File: src/rtl/fetch_seq.sv
// fetch_seq -- instruction-fetch sequencer for the single-issue core.
//
// Owns the program counter. Issues one instruction-memory request at a time
// (req/ready), hands each fetched word to decode (valid/ready), and applies
// exception vectoring, branch/jump redirects and hazard stalls.
//
// Build option: FETCH_ALIGN_CHECK_EN
//   defined   : a redirect to a non-word-aligned target is refused; the
//               sequencer vectors to EXC_VECTOR and pulses fetch_fault.
//   undefined : fetch_fault is tied low and redir_target[1:0] are ignored.
//
// Ports:
//   clk, rst        clock, asynchronous active-low reset
//   pc_next         value pc_cur takes at the next clock edge
//   pc_cur          address of the instruction being fetched or held
//   imem_req/addr   memory request and its word address
//   imem_ready      memory accepts the request and returns imem_rdata
//   imem_rdata      instruction word
//   inst_valid      fetched instruction presented to decode
//   inst_data/pc    instruction word and its PC
//   dec_ready       decode accepts the instruction
//   stall           blocks new requests and leaving DELIVER
//   redir_valid     taken branch/jump pulse, with redir_target
//   exc_valid       exception entry pulse
//   fetch_fault     misaligned-redirect fault pulse
module fetch_seq #(
    parameter int                ADDR_W     = 32,
    parameter logic [ADDR_W-1:0] RESET_PC   = 32'h0000_0000,
    parameter logic [ADDR_W-1:0] EXC_VECTOR = 32'h0000_0080
) (
    input  logic              clk,
    input  logic              rst,
    output logic [ADDR_W-1:0] pc_next,
    output logic [ADDR_W-1:0] pc_cur,
    output logic              imem_req,
    output logic [ADDR_W-1:0] imem_addr,
    input  logic              imem_ready,
    input  logic [31:0]       imem_rdata,
    output logic              inst_valid,
    output logic [31:0]       inst_data,
    output logic [ADDR_W-1:0] inst_pc,
    input  logic              dec_ready,
    input  logic              stall,
    input  logic              redir_valid,
    input  logic [ADDR_W-1:0] redir_target,
    input  logic              exc_valid,
    output logic              fetch_fault
);

    localparam logic [1:0] S_IDLE    = 2'd0;
    localparam logic [1:0] S_REQ     = 2'd1;
    localparam logic [1:0] S_DELIVER = 2'd2;

    logic [1:0]        state_q, state_d;
    logic [ADDR_W-1:0] pc_q, pc_d;
    logic              pend_valid_q, pend_valid_d;
    logic [ADDR_W-1:0] pend_addr_q, pend_addr_d;
    logic [31:0]       inst_data_q, inst_data_d;
    logic [ADDR_W-1:0] inst_pc_q, inst_pc_d;

    logic              take;         // any redirect this cycle
    logic              bad_align;    // refused misaligned redirect
    logic [ADDR_W-1:0] redir_addr;   // address chosen by priority
    logic [1:0]        refill_state; // where to go when a new fetch is due

    assign take         = exc_valid || redir_valid;
    assign refill_state = stall ? S_IDLE : S_REQ;

`ifdef FETCH_ALIGN_CHECK_EN
    assign bad_align  = redir_valid && !exc_valid && (redir_target[1:0] != 2'b00);
    assign redir_addr = (exc_valid || bad_align) ? EXC_VECTOR : redir_target;
`else
    assign bad_align  = 1'b0;
    assign redir_addr = exc_valid ? EXC_VECTOR
                                  : (redir_target & ~{{(ADDR_W-2){1'b0}}, 2'b11});
`endif

    always_comb begin
        state_d      = state_q;
        pc_d         = pc_q;
        pend_valid_d = pend_valid_q;
        pend_addr_d  = pend_addr_q;
        inst_data_d  = inst_data_q;
        inst_pc_d    = inst_pc_q;
        case (state_q)
            S_IDLE: begin
                if (take) begin
                    pc_d = redir_addr;
                end
                state_d = refill_state;
            end
            S_REQ: begin
                if (imem_ready) begin
                    if (take) begin
                        // Redirect coincides with the response: the fresh
                        // redirect supersedes both the data and any pending one.
                        pc_d         = redir_addr;
                        pend_valid_d = 1'b0;
                        state_d      = refill_state;
                    end else if (pend_valid_q) begin
                        // Response belongs to a killed path; drop it.
                        pc_d         = pend_addr_q;
                        pend_valid_d = 1'b0;
                        state_d      = refill_state;
                    end else begin
                        inst_data_d = imem_rdata;
                        inst_pc_d   = pc_q;
                        pc_d        = pc_q + ADDR_W'(4);
                        state_d     = S_DELIVER;
                    end
                end else if (take) begin
                    // The request in flight cannot be aborted; remember
                    // where to go once it completes (latest redirect wins).
                    pend_valid_d = 1'b1;
                    pend_addr_d  = redir_addr;
                end
            end
            S_DELIVER: begin
                if (take) begin
                    pc_d    = redir_addr;
                    state_d = refill_state;
                end else if (dec_ready) begin
                    state_d = refill_state;
                end
            end
            default: state_d = S_IDLE;
        endcase
    end

    always_ff @(posedge clk or negedge rst) begin
        if (!rst) begin
            state_q      <= S_IDLE;
            pc_q         <= RESET_PC;
            pend_valid_q <= 1'b0;
            pend_addr_q  <= '0;
            inst_data_q  <= '0;
            inst_pc_q    <= '0;
        end else begin
            state_q      <= state_d;
            pc_q         <= pc_d;
            pend_valid_q <= pend_valid_d;
            pend_addr_q  <= pend_addr_d;
            inst_data_q  <= inst_data_d;
            inst_pc_q    <= inst_pc_d;
        end
    end

`ifdef FETCH_ALIGN_CHECK_EN
    logic fault_q;
    always_ff @(posedge clk or negedge rst) begin
        if (!rst) begin
            fault_q <= 1'b0;
        end else begin
            fault_q <= bad_align;
        end
    end
    assign fetch_fault = fault_q;
`else
    assign fetch_fault = 1'b0;
`endif

    // Request and valid come straight from state so an async reset drops
    // them immediately.
    assign pc_next    = pc_d;
    assign pc_cur     = pc_q;
    assign imem_req   = (state_q == S_REQ);
    assign imem_addr  = pc_q;
    assign inst_valid = (state_q == S_DELIVER);
    assign inst_data  = inst_data_q;
    assign inst_pc    = inst_pc_q;

endmodule

File: config.mk
export PLATFORM = asap7
export DESIGN_NAME = fetch_seq
export DESIGN_NICKNAME = d
export VERILOG_FILES = /design/src/rtl/fetch_seq.sv
export SDC_FILE = /design/constraint.sdc
export NUM_CORES = 1
export LEC_CHECK = 0
export ABC_AREA = 1
export CELL_PAD_IN_SITES_DETAIL_PLACEMENT = 1
export CELL_PAD_IN_SITES_GLOBAL_PLACEMENT = 2
export CORE_MARGIN = 2
export CORE_UTILIZATION = 44
export CORNER = WC
export CTS_BUF_LIST = BUFx8_ASAP7_75t_R
export CTS_CLUSTER_DIAMETER = 25
export CTS_CLUSTER_SIZE = 40
export DETAILED_ROUTE_END_ITERATION = 8
export DONT_BUFFER_PORTS = 1
export PLACE_DENSITY_LB_ADDON = 0.1
export SYNTH_ARGS = -nofsm -noshare
export SYNTH_HDL_FRONTEND = slang
export SYNTH_SLANG_ARGS = --single-unit
File: constraint.sdc
# times in ps, capacitances in fF
create_clock -name clk -period 990 [get_ports clk]
set_clock_uncertainty 15 [all_clocks]
set_input_delay 0 -clock clk [delete_from_list [all_inputs] [get_ports clk]]
set_output_delay 0 -clock clk [all_outputs]
set_load 1 [all_outputs]
==> results.toml <==
[synth]
synth.most_common_cell = "NOR2x1"
synth_cell_types = 32
ys_seq_area_frac = 0.424
synthTopCellsByArea = "DFFASRHQNx1 42%, NOR2x1 11%, AO21x1 9.9%"
yosysTopAreaCellShare = 0.424
syn_area_per_cell_um2 = 0.129
yosys_most_used_dff = "DFFASRHQNx1"
syn_inst = 894
synthTopCellsByCount = "141 x NOR2x1, 132 x INVx1, 130 x AO21x1, 129 x DFFASRHQNx1, 78 x BUFx2"
yosysTopAreaCell = "DFFASRHQNx1"
async_reset_ff_frac = 1.00
syn_area_um2 = 115
ys_warn_count = 1
ys_ff_latch = 129

[power]
clockPowerShare = 0.231
p_leak_uw = 1.36
internal-power_uw = 282
p_switching_uw = 167
powerDensity_mw_per_mm2 = 3120
switching_share = 0.371
p_comb_frac = 0.368
seq_power_share = 0.401
ir_drop_mv = 1.73

[sta]
setup_slack_ps = 324
setup_tns_ps = 0
max_slew_margin = -0.419
grt_setup_unrepaired = "false"
worst_pin_slew_ps = 454
post-route-period-util = 0.672
finalMaxSlewViolations = 70
period_needed_ps = 666
finalSetupViolations = 0
max_freq_mhz = 1500
whs_ps = -14.1
hold_viol_final = 6

[clock_tree]
insertion_delay_ps = 92
path_clk_slew_ps = 25
ctsHoldBuffers = 222
cts_tree = "built"
htreeDepth = 4
cts_buffers = 17
cts.sinks = 129
clk_path_buf_depth = 2
cts_root_buf = "BUFx8"
postCtsSetupRepairBufs = 0

[floorplanning]
rows = 59
fp.dieH_um = 20.2
start_util = 0.450
top_level_ports = 234
coreArea_um2 = 256
die_area_um2 = 407
die_x_um = 20.2

[final_layout]
drive_gt1_frac = 0.313
finalInstanceArea_um2 = 144
area_delta_synth_final_pct = 25.2
final_util = 0.563
nNetsFinal = 1328
antenna_cells = 0

[global_route]
grt_max_degree = 130
grtUsageTotal = 0.0969
overflow = 0
grt_pass1_wl_um = 5040
grt_pass1_vias = 8736

[critical_path]
end_kind = "output pin"
crit_path_start_kind = "register"
path_max_fanout = 29
cp_data_required_time_ps = 975
setup.worst_path.class = "reg2out"
arrival_ps = 651

[drt]
via_count = 9390
wl_per_cell_um = 2.51
wl_um = 3480
drtPass1Iterations = 4
ant_nets = 0
post_drt_via_cell_ratio = 6.77
drtIter0Drc = 320
drc_errors = 0

[placement]
placed_area_um2 = 118
post-dp-hpwl_um = 2360
dp_slack_ps = 371
place.gp.congestion = 0.562
portBuffers = 0

[outcome]
violations = "negative hold slack, max-slew violations"
status = "finished with violations"

[flow_run]
timing.max_cap.violations = 0

[hold_path]
hp-class = "in2async"
[through the flow]
step / power, uW / instances
after floorplan: 294 / 1022
after global placement: 307 / 1064
after detailed placement: 309 / 1064
after CTS: 444 / 1316
after global routing: 469 / 1386
final: 451 / 1386
[cells by family after synthesis]
family          Yosys count  share of synthesized area
simple gates            279                      0.217
compound gates          254                      0.239
buf+inv                 225                      0.112
flops                   129                      0.424
xor+xnor                  5                    0.00696
other cells               2                   0.000759
[placed cells by master, fill, tap and decap left out, drive strengths merged]
cell	instances
OA22	2
NAND3	1
CKINVDC	1
OR4	1
NAND2	79
INV	149
OAI22	2
OA211	5
OR2	1
AOI22	8
OA21	11
NOR2	146
BUF	321
AO221	3
AOI221	16
XOR2	5
AND3	21
AND2	23
OAI21	36
AO22	1
TIEHI	129
AO32	5
AOI21	35
OR3	7
TIELO	1
AO21	130
DFFASRHQN	129
[flip-flops by register name, summed over array words and instances, names as in the netlist]
register / count
pend_valid_q: 1
pend_addr_q: 30
inst_data: 32
imem_addr: 32
inst_pc: 32
state_q: 2
[critical path, stage by stage (launching register included)]
cell,delay [ps]
DFFASRHQNx1,114
BUFx2,105
INVx2,118
BUFx2,90
AO21x1,44
OR3x1,48
AOI22x1,33
[layer usage]
layer  global-route usage  vias up  routed length (um)
M3                  0.196      587                1700
M5                 0.0259        0                 124
M6                      0        0                   0
M7                      0        -                   0
M2                  0.209     5230                1260
M4                 0.0437      162                 393
M1                      -     3411                   -
[layout make-up]
type | count | area [um2]
Tie cell | 130 | 5.69
Clock inverter | 12 | 1.25
Sequential cell | 129 | 48.9
Tap cell | 118 | 3.44
Multi-Input combinational cell | 538 | 53.3
Timing Repair Buffer | 303 | 22.4
Inverter | 138 | 6.17
Clock buffer | 18 | 3.15
Fill cell | 2011 | 112
[power groups by stage]
| stage | clock [uW] | sequential (uW) | combinational [uW] |
|---|---|---|---|
| 3_3_place_gp | 0 | 181 | 126 |
| 2_1_floorplan | 0 | 175 | 119 |
| 3_5_place_dp | 0 | 182 | 127 |
| 5_1_grt | 109 | 184 | 177 |
| 6_report | 104 | 181 | 166 |
| 4_1_cts | 106 | 180 | 159 |
[final timing paths]
check,cells after the start,slack [ps],startpoint,to
setup reg to reg,8,334,state_q[0],inst_data[7]
max in group asynchronous,4,806,rst,imem_addr[29]
hold / removal,4,-14,rst,inst_data[7]
setup / recovery,6,324,pend_valid_q,pc_next[17]
min in group clk,5,0.4,redir_target[17],imem_addr[17]
hold reg to reg,1,82,imem_addr[1],imem_addr[1]
Note: power is estimated with default switching activity, not from simulation.
